`src/rtl/div_iter.sv`:
```
// Iterative restoring divider: one quotient bit per cycle, start/done handshake.
// Optional signed mode (sgn port, magnitude iteration + sign fix-up) under `ifdef DIV_SIGNED_EN.
module div_iter #(
  parameter int WIDTH = 16
) (
  input  logic             clk,
  input  logic             rst_n,
  input  logic             start,
  input  logic [WIDTH-1:0] dividend,
  input  logic [WIDTH-1:0] divisor,
`ifdef DIV_SIGNED_EN
  input  logic             sgn,
`endif
  output logic             busy,
  output logic             done,
  output logic [WIDTH-1:0] quotient,
  output logic [WIDTH-1:0] remainder,
  output logic             div_by_zero
);

  // Handshake: start is taken only when busy==0 (IDLE or FIN); done is a
  // one-cycle pulse in FIN, and results stay stable until the next done.
  typedef enum logic [1:0] {S_IDLE, S_RUN, S_ZERO, S_FIN} state_e;

  localparam int CW = (WIDTH > 2) ? $clog2(WIDTH) : 1;
  localparam logic [CW-1:0]    CNT_LAST = CW'(WIDTH - 1);
  localparam logic [CW-1:0]    CNT_ONE  = CW'(1);
  localparam logic [WIDTH-1:0] ONE      = WIDTH'(1);

  state_e           state_q, state_d;
  logic [CW-1:0]    cnt_q, cnt_d;
  logic [WIDTH-1:0] q_q, q_d;
  logic [WIDTH-1:0] rem_q, rem_d;
  logic [WIDTH-1:0] div_q, div_d;
  logic [WIDTH-1:0] dvd_q, dvd_d;
  logic             negq_q, negq_d;
  logic             negr_q, negr_d;
  logic [WIDTH-1:0] quotient_q, quotient_d;
  logic [WIDTH-1:0] remainder_q, remainder_d;
  logic             dbz_q, dbz_d;

  logic             op_signed;
`ifdef DIV_SIGNED_EN
  assign op_signed = sgn;
`else
  assign op_signed = 1'b0;
`endif

  logic             dvd_neg, dsr_neg;
  logic [WIDTH-1:0] dvd_mag, dsr_mag;
  assign dvd_neg = op_signed & dividend[WIDTH-1];
  assign dsr_neg = op_signed & divisor[WIDTH-1];
  assign dvd_mag = dvd_neg ? (~dividend + ONE) : dividend;
  assign dsr_mag = dsr_neg ? (~divisor + ONE) : divisor;

  // Partial remainder is kept one bit wider during the trial so divisors
  // with the MSB set still divide correctly.
  logic [WIDTH:0]   shifted;
  logic [WIDTH+1:0] trial;
  logic             no_borrow;
  logic [WIDTH-1:0] rem_next, q_next, q_fix, r_fix;
  assign shifted   = {rem_q, q_q[WIDTH-1]};
  assign trial     = {1'b0, shifted} - {2'b00, div_q};
  assign no_borrow = ~trial[WIDTH+1];
  assign rem_next  = no_borrow ? WIDTH'(trial) : WIDTH'(shifted);
  assign q_next    = {q_q[WIDTH-2:0], no_borrow};
  assign q_fix     = negq_q ? (~q_next + ONE) : q_next;
  assign r_fix     = negr_q ? (~rem_next + ONE) : rem_next;

  always_comb begin
    state_d     = state_q;
    cnt_d       = cnt_q;
    q_d         = q_q;
    rem_d       = rem_q;
    div_d       = div_q;
    dvd_d       = dvd_q;
    negq_d      = negq_q;
    negr_d      = negr_q;
    quotient_d  = quotient_q;
    remainder_d = remainder_q;
    dbz_d       = dbz_q;
    case (state_q)
      S_IDLE, S_FIN: begin
        if (start) begin
          state_d = (divisor == '0) ? S_ZERO : S_RUN;
          cnt_d   = '0;
          q_d     = dvd_mag;
          rem_d   = '0;
          div_d   = dsr_mag;
          dvd_d   = dividend;
          negq_d  = dvd_neg ^ dsr_neg;
          negr_d  = dvd_neg;
        end else begin
          state_d = S_IDLE;
        end
      end
      S_RUN: begin
        q_d   = q_next;
        rem_d = rem_next;
        cnt_d = cnt_q + CNT_ONE;
        if (cnt_q == CNT_LAST) begin
          state_d     = S_FIN;
          quotient_d  = q_fix;
          remainder_d = r_fix;
          dbz_d       = 1'b0;
        end
      end
      S_ZERO: begin
        state_d     = S_FIN;
        quotient_d  = '1;
        remainder_d = dvd_q;
        dbz_d       = 1'b1;
      end
      default: state_d = S_IDLE;
    endcase
  end

  always_ff @(posedge clk or negedge rst_n) begin
    if (!rst_n) begin
      state_q     <= S_IDLE;
      cnt_q       <= '0;
      q_q         <= '0;
      rem_q       <= '0;
      div_q       <= '0;
      dvd_q       <= '0;
      negq_q      <= 1'b0;
      negr_q      <= 1'b0;
      quotient_q  <= '0;
      remainder_q <= '0;
      dbz_q       <= 1'b0;
    end else begin
      state_q     <= state_d;
      cnt_q       <= cnt_d;
      q_q         <= q_d;
      rem_q       <= rem_d;
      div_q       <= div_d;
      dvd_q       <= dvd_d;
      negq_q      <= negq_d;
      negr_q      <= negr_d;
      quotient_q  <= quotient_d;
      remainder_q <= remainder_d;
      dbz_q       <= dbz_d;
    end
  end

  assign busy        = (state_q == S_RUN) || (state_q == S_ZERO);
  assign done        = (state_q == S_FIN);
  assign quotient    = quotient_q;
  assign remainder   = remainder_q;
  assign div_by_zero = dbz_q;

endmodule

```
`config.mk`:
```
export PLATFORM = ihp-sg13g2
export DESIGN_NAME = div_iter
export DESIGN_NICKNAME = d
export VERILOG_FILES = /design/src/rtl/div_iter.sv
export SDC_FILE = /design/constraint.sdc
export NUM_CORES = 1
export LEC_CHECK = 0
export BUFFER_PORTS_ARGS = -buffer_cell sg13g2_buf_2
export CAP_MARGIN = 10
export CORE_MARGIN = 20
export CORE_UTILIZATION = 59
export CTS_CLUSTER_DIAMETER = 100
export DETAILED_ROUTE_END_ITERATION = 8
export GPL_ROUTABILITY_DRIVEN = 0
export PLACE_DENSITY = 0.83
export REMOVE_ABC_BUFFERS = 1
export SLEW_MARGIN = 20
export SYNTH_ARGS = -nofsm -noshare
export SYNTH_HDL_FRONTEND = slang
export SYNTH_SLANG_ARGS = --single-unit
```
`constraint.sdc`:
```
create_clock -name clk -period 1.8 [get_ports clk]
set_input_delay 0.36 -clock clk [delete_from_list [all_inputs] [get_ports clk]]
set_output_delay 0.36 -clock clk [all_outputs]
set_load 0.02 [all_outputs]
```
==> flow_summary.json, run 1 <==
{
  "die_width_um": 171,
  "hold_path_class": "in -> reg",
  "final_common_cell": "dfrbpq_1",
  "htreeDepth": 4,
  "synth.avg_cell_area_um2": 15.7,
  "clk_latency_ns": 0.34,
  "port_buffers": 69,
  "timing.fmax_mhz": 566,
  "drv_fanout": 1,
  "syn2layout_area_growth_pct": 13.4,
  "yosys.area.top_type_share_pct": 49.5,
  "cts_buffers": 17,
  "hold_viol": 0,
  "final_antenna_net_count": 0,
  "finalSetupViolCount": 0,
  "rr_worst_depth": 10,
  "place_ws_ns": 0.0588,
  "cpPeakStageDelay_ns": 0.23,
  "grt_antenna_before_repair": 0,
  "core_um2": 16800,
  "critical_path_class": "reg -> reg",
  "maxSlewViolCount": 0,
  "cts_root_buf": "buf_4",
  "worst-path-stages": 10,
  "violations": "fanout limit",
  "grt_max_degree": 17,
  "first_pass_iters": 6,
  "cts_tree": "built",
  "synthesis.area_um2": 10200,
  "ir_drop_uv": 11500,
  "synth.largest_area_cell": "dfrbpq_1",
  "crit_required_ns": 2.03,
  "fin_ws_ns": 0.0341,
  "dieArea_um2": 29400,
  "diodes": 0,
  "grt_use_total_pct": 9.70,
  "layout.nets": 810,
  "cts_hold_buf": 0,
  "fin_crit_ns": 1.77,
  "drtIter0Drc": 379,
  "skew_ns": 0.00643,
  "cp-start-kind": "flip-flop",
  "seq_area_frac_synth_pct": 49.5,
  "crit_arrival_ns": 1.99,
  "clockBufferDepth": 2,
  "ys.warnings.count": 1,
  "tightestPinTransition_ns": 0.394,
  "drt_wl_total_um": 20900,
  "rsz0062_at_grt": "yes",
  "whs_ns": 0.185,
  "layout-drive-gt1-share_pct": 14.1,
  "max_slew_margin_pct": 84.3,
  "path_buf_inv": 1,
  "maxCapViolations": 0,
  "vias": 5251,
  "top_level_ports": 70,
  "route.detailed.drc": 0,
  "yosys_register_bits": 103,
  "grt_pass1_wl_um": 32600,
  "end_kind": "flip-flop",
  "initial_core_util_pct": 60.5,
  "grt_pass1_vias": 5013,
  "dp_hpwl_um": 16300,
  "hold_depth": 3,
  "synthesis.instances": 648,
  "die_y_um": 171,
  "cp_max_fo": 6,
  "synthTopCellsByArea": "dfrbpq_1 (50%), o21ai_1 (8.2%), nand2_1 (4.3%)",
  "row_count": 34,
  "crit_chain": "nor2b_2 > o21ai_1 > a221oi_1 > o21ai_1 > a21o_1 > buf_2 > a21oi_1 > xnor2_1 > mux2_1 > a21o_1",
  "finalCritPeriodShare_pct": 98.1,
  "nWellTaps": 0,
  "ys_types": 32,
  "wl_per_cell_um": 26.7,
  "final_cell_mix": "dfrbpq_1 (102), o21ai_1 (92), buf_2 (82)",
  "grt-ovfl-total": 0,
  "cpLargestDelayFamily": "compound AO/OA/AOI/OAI gates",
  "crit_slowest_cell": "a221oi_1",
  "clk_pin_slew_ns": 0.04,
  "p_leak_uw": 0.402,
  "cts.sinks": 103,
  "via_per_inst": 6.71,
  "status": "finished, violations left",
  "powerDensity_nw_per_um2": 897
}
-- layout make-up --
class                      count  area, µm²
inverter                      41        223
fill                         798       5280
sequential                   103       5050
multi-input combinational    456       4540
clock inverter                 9       49.0
clock buffer                  17        392
timing repair buffer         156       1300
-- per-stage QoR --
step / area (µm²) / std cells / utilization [%] / TNS (ns) / power [µW]
floorplan: 9790 / 600 / - / -52.45 / 7570
global placement: 11000 / 750 / 65.5 / 0 / 8740
detailed placement: 11000 / 750 / 65.5 / 0 / 8950
CTS: 11500 / 776 / 68.2 / 0 / 10200
global route: 11600 / 782 / 68.6 / -0.190 / 10900
finish: 11600 / 782 / 68.6 / 0 / 10400
-- report_power, final --
group          switching (µW)  internal, µW
combinational            2400          1650
clock                     566           686
sequential                555          4500
-- path summary, 6_finish.rpt --
check | start | end | slack (ns)
hold reg to reg | quotient[0]$_DFFE_PN0P_ | quotient[0]$_DFFE_PN0P_ | 0.29
min in group asynchronous | rst_n | div_q[13]$_DFFE_PN0P_ | 0.28
setup reg to reg | div_q[0]$_DFFE_PN0P_ | remainder[15]$_DFFE_PN0P_ | 0.03
max in group asynchronous | rst_n | q_q[10]$_DFFE_PN0P_ | 0.99
hold / removal | divisor[6] | div_q[6]$_DFFE_PN0P_ | 0.18
setup / recovery | div_q[0]$_DFFE_PN0P_ | remainder[15]$_DFFE_PN0P_ | 0.03
-- worst min-delay path, delay by kind of cell --
kind,cells,cell delay [ns]
buffers and inverters,1,0.06
AOI/OAI and AO/OA,1,0.04
and+or+nand+nor,1,0.03
-- cells in the mapped netlist (all sizes together) --
cell    number
nand3       20
dfrbpq     103
mux2        24
nand2b      14
and4         1
or4          5
a21o         6
buf         48
or3          5
and3         3
a22oi       36
a21oi       37
o21ai       92
xnor2       15
a221oi       5
nor3        15
nor2        50
nor2b        8
nor4        11
or2         18
nand4       16
xor2         4
and2         9
inv         41
nand2       60
nand3b       2
-- routing by layer --
metal   vias to the layer above  track usage (%)  wire length (µm)
Metal5                        -                0                23
Metal4                        5            0.315              1300
Metal3                      255             14.4              8850
Metal2                     2389             25.4             10700
Metal1                     2602                -                 -
-- state kept, by name, indices dropped and copies added (netlist names) --
name and cells:
remainder 16, div_q 16, dvd_q 16, state_q 2, div_by_zero 1, cnt_q 4
rem_q 16, quotient 16, q_q 16
-- what timing repair did --
item / 4_1_cts / 5_1_grt
endpoints found under the hold margin: 0 / 0
setup buffers: 0 / 6
setup endpoints to repair: 0 / 32
gates resized for setup: 0 / 10
-- kinds of logic (layout without fill, tap and decap cells) --
| logic type | after synthesis | in the layout | share of synthesized area [%] |
|---|---|---|---|
| compound gates | 176 | 176 | 16.8 |
| xor+xnor | 19 | 19 | 2.71 |
| mux | 24 | 24 | 4.27 |
| buf+inv | 89 | 223 | 6.09 |
| flops | 103 | 103 | 49.5 |
| simple gates | 237 | 237 | 20.6 |
(Power assumes the default switching activity.)
==> run 2, diff against run 1 <==
--- a/config.mk
+++ b/config.mk
@@ -13,6 +13,7 @@
 export DETAILED_ROUTE_END_ITERATION = 8
 export GPL_ROUTABILITY_DRIVEN = 0
 export PLACE_DENSITY = 0.83
+export RECOVER_POWER = 100
 export REMOVE_ABC_BUFFERS = 1
 export SLEW_MARGIN = 20
 export SYNTH_ARGS = -nofsm -noshare
==> constraint.sdc (replaced) <==
create_clock -name clk -period 1.8 [get_ports clk]
set_input_delay 0.36 -clock clk [delete_from_list [all_inputs] [get_ports clk]]
set_output_delay 0.36 -clock clk [all_outputs]
set_load 0.05 [all_outputs]
==> run 2 against run 1 <==
  * The flow finishes with violations (fanout limit, setup timing)
  * Sequential share of layout area is 0.12 points lower
  * Core utilization is 0.18 points higher
  * Non-clock buffer count stayed put
  * Largest cell class unchanged
==> flow_summary.json, run 2 (synthesis results as in run 1) <==
{
  "maxCapViolations": 0,
  "grt_pass1_wl_um": 32100,
  "port_buffers": 69,
  "fin_crit_ns": 1.85,
  "core_um2": 16800,
  "powerDensity_nw_per_um2": 939,
  "fillers": 782,
  "final_util_pct": 68.8,
  "die_width_um": 171,
  "hold_viol": 0,
  "diodes": 0,
  "drt_wl_total_um": 20900,
  "cts_root_buf": "buf_4",
  "cts_buffers": 17,
  "dieArea_um2": 29400,
  "rsz0062_at_grt": "yes",
  "grt_pass1_vias": 5050,
  "crit_required_ns": 1.99,
  "cpPeakStageDelay_ns": 0.24,
  "initial_core_util_pct": 60.5,
  "power.internal_uw": 6950,
  "finalCritPeriodShare_pct": 103,
  "wl_per_cell_um": 26.7,
  "fin_ws_ns": -0.0517,
  "layout-drive-gt1-share_pct": 9.72,
  "syn2layout_area_growth_pct": 13.7,
  "vias": 5327,
  "drv_fanout": 1,
  "crit_arrival_ns": 2.05,
  "dp_hpwl_um": 16200,
  "cts_tree": "built",
  "final_common_cell": "buf_1",
  "finalSetupViolCount": 9,
  "end_kind": "flip-flop",
  "clk_latency_ns": 0.33,
  "pwr-share-comb_pct": 42.0,
  "nWellTaps": 0,
  "place_ws_ns": 0.0195,
  "htreeDepth": 4,
  "grt-ovfl-total": 0,
  "die_y_um": 171,
  "clockBufferDepth": 2,
  "hold_path_class": "in -> reg",
  "cp_max_fo": 5,
  "first_pass_iters": 5,
  "crit_slowest_cell": "a221oi_1",
  "max_slew_margin_pct": 83.6,
  "grt_antenna_before_repair": 0,
  "hold_depth": 3,
  "row_count": 34,
  "clk_pin_slew_ns": 0.04,
  "swShare_pct": 36.1,
  "final_cell_mix": "buf_1 (113), dfrbpq_1 (102), o21ai_1 (92)",
  "top_level_ports": 70,
  "layout.nets": 810,
  "net-switching-power_uw": 3930,
  "critical_path_class": "reg -> reg",
  "cts_hold_buf": 0,
  "ir_drop_uv": 8740,
  "crit_chain": "nor2b_2 > a221oi_1 > a221oi_1 > o21ai_1 > a21o_1 > a21oi_2 > or2_2 > a221oi_1 > nand4_1",
  "violations": "fanout limit, setup timing",
  "cp-start-kind": "flip-flop",
  "cpMostUsedCell": "a221oi_1",
  "cts.sinks": 103,
  "p_leak_uw": 0.401,
  "rr_worst_depth": 9,
  "grt_max_degree": 17,
  "route.detailed.drc": 0,
  "drtIter0Drc": 407,
  "timing.fmax_mhz": 540,
  "seqPwrFrac_pct": 46.5,
  "via_per_inst": 6.81,
  "status": "finished, violations left",
  "final_antenna_net_count": 0,
  "maxSlewViolCount": 0,
  "grt_use_total_pct": 9.49,
  "clockPowerShare_pct": 11.5,
  "tightestPinTransition_ns": 0.410,
  "skew_ns": 0.00504
}
-- run 2: cell count changes in the layout (fill, tap and decap cells not counted) --
cell,before,now
a21oi_1,34,33
a21oi_2,3,4
buf_1,72,113
buf_2,82,37
buf_8,17,21
inv_1,50,49
inv_2,0,1
nor3_1,14,10
nor3_2,1,5
nor4_1,9,8
nor4_2,2,3
-- run 2: critical path: cells and delay by family (launching register included) --
family | cells | cell delay (ns)
DFF | 1 | 0.18
and+or+nand+nor | 3 | 0.43
AOI/OAI and AO/OA | 6 | 1.10
-- run 2: power groups by stage --
stage / clock [µW] / combinational [µW] / sequential (µW)
after floorplan: 0 / 2500 / 5400
after global placement: 0 / 4030 / 5050
after detailed placement: 0 / 4200 / 5090
after CTS: 1270 / 4230 / 5060
after global routing: 1340 / 4960 / 5150
final: 1250 / 4570 / 5070
-- run 2: repair_timing --
item / 4_1_cts / 5_1_grt
endpoints found under the setup margin: 0 / 32
gates resized for setup: 0 / 24
setup buffers: 0 / 11
-- run 2: layout make-up --
cell class | count | area (µm²) | area share (%)
flip-flops and latches | 103 | 5050 | 43.6
multi-input cells | 456 | 4590 | 39.6
repair buffers | 156 | 1290 | 11.1
clock buffers | 17 | 392 | 3.38
inverters | 41 | 225 | 1.94
clock inverters | 9 | 49.0 | 0.423
-- run 2: layer usage --
layer | routed length [µm] | global-route usage [%] | vias to the layer above
Metal1 | - | - | 2603
Metal2 | 10900 | 25.2 | 2463
Metal3 | 8780 | 14.0 | 259
Metal4 | 1230 | 0.173 | 2
Metal5 | 12 | 0 | -
-- run 2: through the flow --
stage / hold WS, ns / setup TNS, ns / area (µm²) / instances / total power [µW]
floorplan: 0.282 / -57.79 / 9790 / 600 / 7890
global placement: 0.280 / 0 / 11000 / 746 / 9080
detailed placement: 0.291 / 0 / 11000 / 746 / 9290
CTS: 0.181 / 0 / 11500 / 772 / 10600
global route: 0.173 / -1.94 / 11600 / 782 / 11400
finish: 0.194 / -0.208 / 11600 / 782 / 10900
-- run 2: worst paths after layout --
check	slack [ns]	end	startpoint
max	-0.05	remainder[12]$_DFFE_PN0P_	div_q[0]$_DFFE_PN0P_
min	0.19	div_q[3]$_DFFE_PN0P_	divisor[3]
max reg2reg	-0.05	remainder[12]$_DFFE_PN0P_	div_q[0]$_DFFE_PN0P_
min reg2reg	0.29	quotient[0]$_DFFE_PN0P_	quotient[0]$_DFFE_PN0P_
max in group asynchronous	0.87	remainder[15]$_DFFE_PN0P_	rst_n
min in group asynchronous	0.35	div_q[12]$_DFFE_PN0P_	rst_n
==> run 3, diff against run 2 <==
--- a/config.mk
+++ b/config.mk
@@ -12,8 +12,8 @@
 export CTS_CLUSTER_DIAMETER = 100
 export DETAILED_ROUTE_END_ITERATION = 8
 export GPL_ROUTABILITY_DRIVEN = 0
+export HOLD_SLACK_MARGIN = 0.03
 export PLACE_DENSITY = 0.83
-export RECOVER_POWER = 100
 export REMOVE_ABC_BUFFERS = 1
 export SLEW_MARGIN = 20
 export SYNTH_ARGS = -nofsm -noshare
==> run 3 against run 2 <==
  * The flow still finishes with violations (fanout limit, setup timing)
  * Worst hold slack got worse by 0.0020 ns
  * Routed wire length increased by 0.24%
  * Die area unchanged
  * Largest cell class unchanged
  * Total power increased by 0.69%
  * Highest routed layer unchanged
  * Flip-flop and latch count unchanged
  * Final area increased by 0.83%
  * Core utilization increased by 0.57 points
==> flow_summary.json, run 3 (synthesis results as in run 1) <==
{
  "row_count": 34,
  "clk_latency_ns": 0.34,
  "drtIter0Drc": 403,
  "crit_chain": "nor2b_2 > a221oi_1 > a221oi_1 > o21ai_1 > a21o_1 > a21oi_2 > or2_2 > a221oi_1 > nand4_1",
  "final_antenna_net_count": 0,
  "via_per_inst": 6.75,
  "dieArea_um2": 29400,
  "tightestPinTransition_ns": 0.414,
  "cts_hold_buf": 0,
  "cp_max_fo": 5,
  "layout-drive-gt1-share_pct": 15.5,
  "cpMostUsedCell": "a221oi_1",
  "p_leak_uw": 0.402,
  "timing.fmax_mhz": 541,
  "crit_required_ns": 1.99,
  "violations": "fanout limit, setup timing",
  "cpLargestDelayFamily": "compound AO/OA/AOI/OAI gates",
  "cts_buffers": 17,
  "max_slew_margin_pct": 83.5,
  "holdCritStartpoint": "divisor[3]",
  "die_y_um": 171,
  "crit_slowest_cell": "a221oi_1",
  "maxCapViolations": 0,
  "end_kind": "flip-flop",
  "hold_path_class": "in -> reg",
  "route.detailed.drc": 0,
  "grt_use_total_pct": 9.49,
  "grt-ovfl-total": 0,
  "dp_hpwl_um": 16200,
  "powerDensity_nw_per_um2": 938,
  "grt_max_degree": 17,
  "grt_pass1_vias": 5050,
  "fin_crit_ns": 1.85,
  "hold_depth": 3,
  "cts_tree": "built",
  "wl_per_cell_um": 26.8,
  "nWellTaps": 0,
  "regToRegSetupSlack_ns": -0.05,
  "crit_arrival_ns": 2.04,
  "top_level_ports": 70,
  "hold_end": "div_q[3]$_DFFE_PN0P_",
  "cp-start-kind": "flip-flop",
  "htreeDepth": 4,
  "rr_worst_depth": 9,
  "hold_viol": 0,
  "skew_ns": 0.00582,
  "cpPeakStageDelay_ns": 0.24,
  "ir_drop_uv": 8710,
  "grt_antenna_before_repair": 0,
  "tns_ns": -0.140,
  "final_cell_mix": "dfrbpq_1 (102), o21ai_1 (92), buf_2 (81)",
  "r2r-end": "remainder[12]$_DFFE_PN0P_",
  "grt_pass1_wl_um": 32100,
  "diodes": 0,
  "fin_ws_ns": -0.0479,
  "layout.nets": 810,
  "die_width_um": 171,
  "finalSetupViolCount": 5,
  "status": "finished, violations left",
  "cts_root_buf": "buf_4",
  "path_buf_inv": 0,
  "clk_pin_slew_ns": 0.04,
  "reg2reg_from": "div_q[0]$_DFFE_PN0P_",
  "cts.sinks": 103,
  "final_common_cell": "dfrbpq_1",
  "maxSlewViolCount": 0,
  "placedCellCount": 746,
  "critical_path_class": "reg -> reg",
  "drt_wl_total_um": 20900,
  "first_pass_iters": 5,
  "port_buffers": 69,
  "clockBufferDepth": 2,
  "rsz0062_at_grt": "yes",
  "finalCritPeriodShare_pct": 103,
  "syn2layout_area_growth_pct": 14.7,
  "vias": 5281,
  "drv_fanout": 1,
  "initial_core_util_pct": 60.5,
  "fin_cells": 782,
  "core_um2": 16800
}
## run 3: cell types whose count changed in the layout (fill, tap and decap cells not counted)
cell | before | now
buf_1 | 113 | 68
buf_2 | 37 | 81
buf_8 | 21 | 22
## run 3: power breakdown
part | total (µW) | internal (µW) | switching [µW]
clock network | 1250 | 686 | 563
logic | 4640 | 1840 | 2800
registers | 5070 | 4500 | 563
total | 11000 | 7030 | 3920
## run 3: metrics by stage
step / setup WS [ns] / power (µW) / hold slack [ns] / instance area, µm² / utilization (%)
floorplan: -1.12 / 7890 / 0.282 / 9790 / -
global placement: 0.130 / 9080 / 0.280 / 11000 / 65.5
detailed placement: 0.0195 / 9290 / 0.291 / 11000 / 65.5
CTS: 0.0106 / 10600 / 0.181 / 11500 / 68.1
global route: -0.139 / 11500 / 0.173 / 11700 / 69.4
finish: -0.0479 / 11000 / 0.192 / 11700 / 69.4
## run 3: worst max path at each step
stage	start	end	slack, ns	depth (start not counted)
2_1_floorplan	state_q[1]$_DFFE_PN0P_	q_q[10]$_DFFE_PN0P_	-1.12	7
3_3_place_gp	div_q[0]$_DFFE_PN0P_	rem_q[0]$_DFFE_PN0P_	0.13	10
3_5_place_dp	div_q[0]$_DFFE_PN0P_	rem_q[10]$_DFFE_PN0P_	0.02	11
4_1_cts	div_q[0]$_DFFE_PN0P_	rem_q[10]$_DFFE_PN0P_	0.01	11
5_1_grt	div_q[0]$_DFFE_PN0P_	remainder[12]$_DFFE_PN0P_	-0.14	9
6_report	div_q[0]$_DFFE_PN0P_	remainder[12]$_DFFE_PN0P_	-0.05	9
## run 3: repair_timing
item,CTS,global route
endpoints found under the setup margin,0,32
setup buffers,0,11
resized for setup,0,24
## run 3: area by class of cell
cell class / instances / area, µm²
flip-flops and latches: 103 / 5050
repair buffers: 156 / 1380
fillers: 754 / 5160
clock inverters: 9 / 49.0
inverters: 41 / 225
multi-input cells: 456 / 4590
clock buffers: 17 / 392
## run 3: metal layers
| metal | wire [µm] | track usage (%) |
|---|---|---|
| Metal5 | 15 | 0 |
| Metal3 | 8690 | 14.0 |
| Metal2 | 10800 | 25.2 |
| Metal4 | 1400 | 0.173 |
## run 3: worst reg2reg max path, delay by kind of cell, from the launching register on
kind | cells | stage delay [ns]
AOI/OAI and AO/OA | 6 | 1.10
DFF | 1 | 0.18
and+or+nand+nor | 3 | 0.43
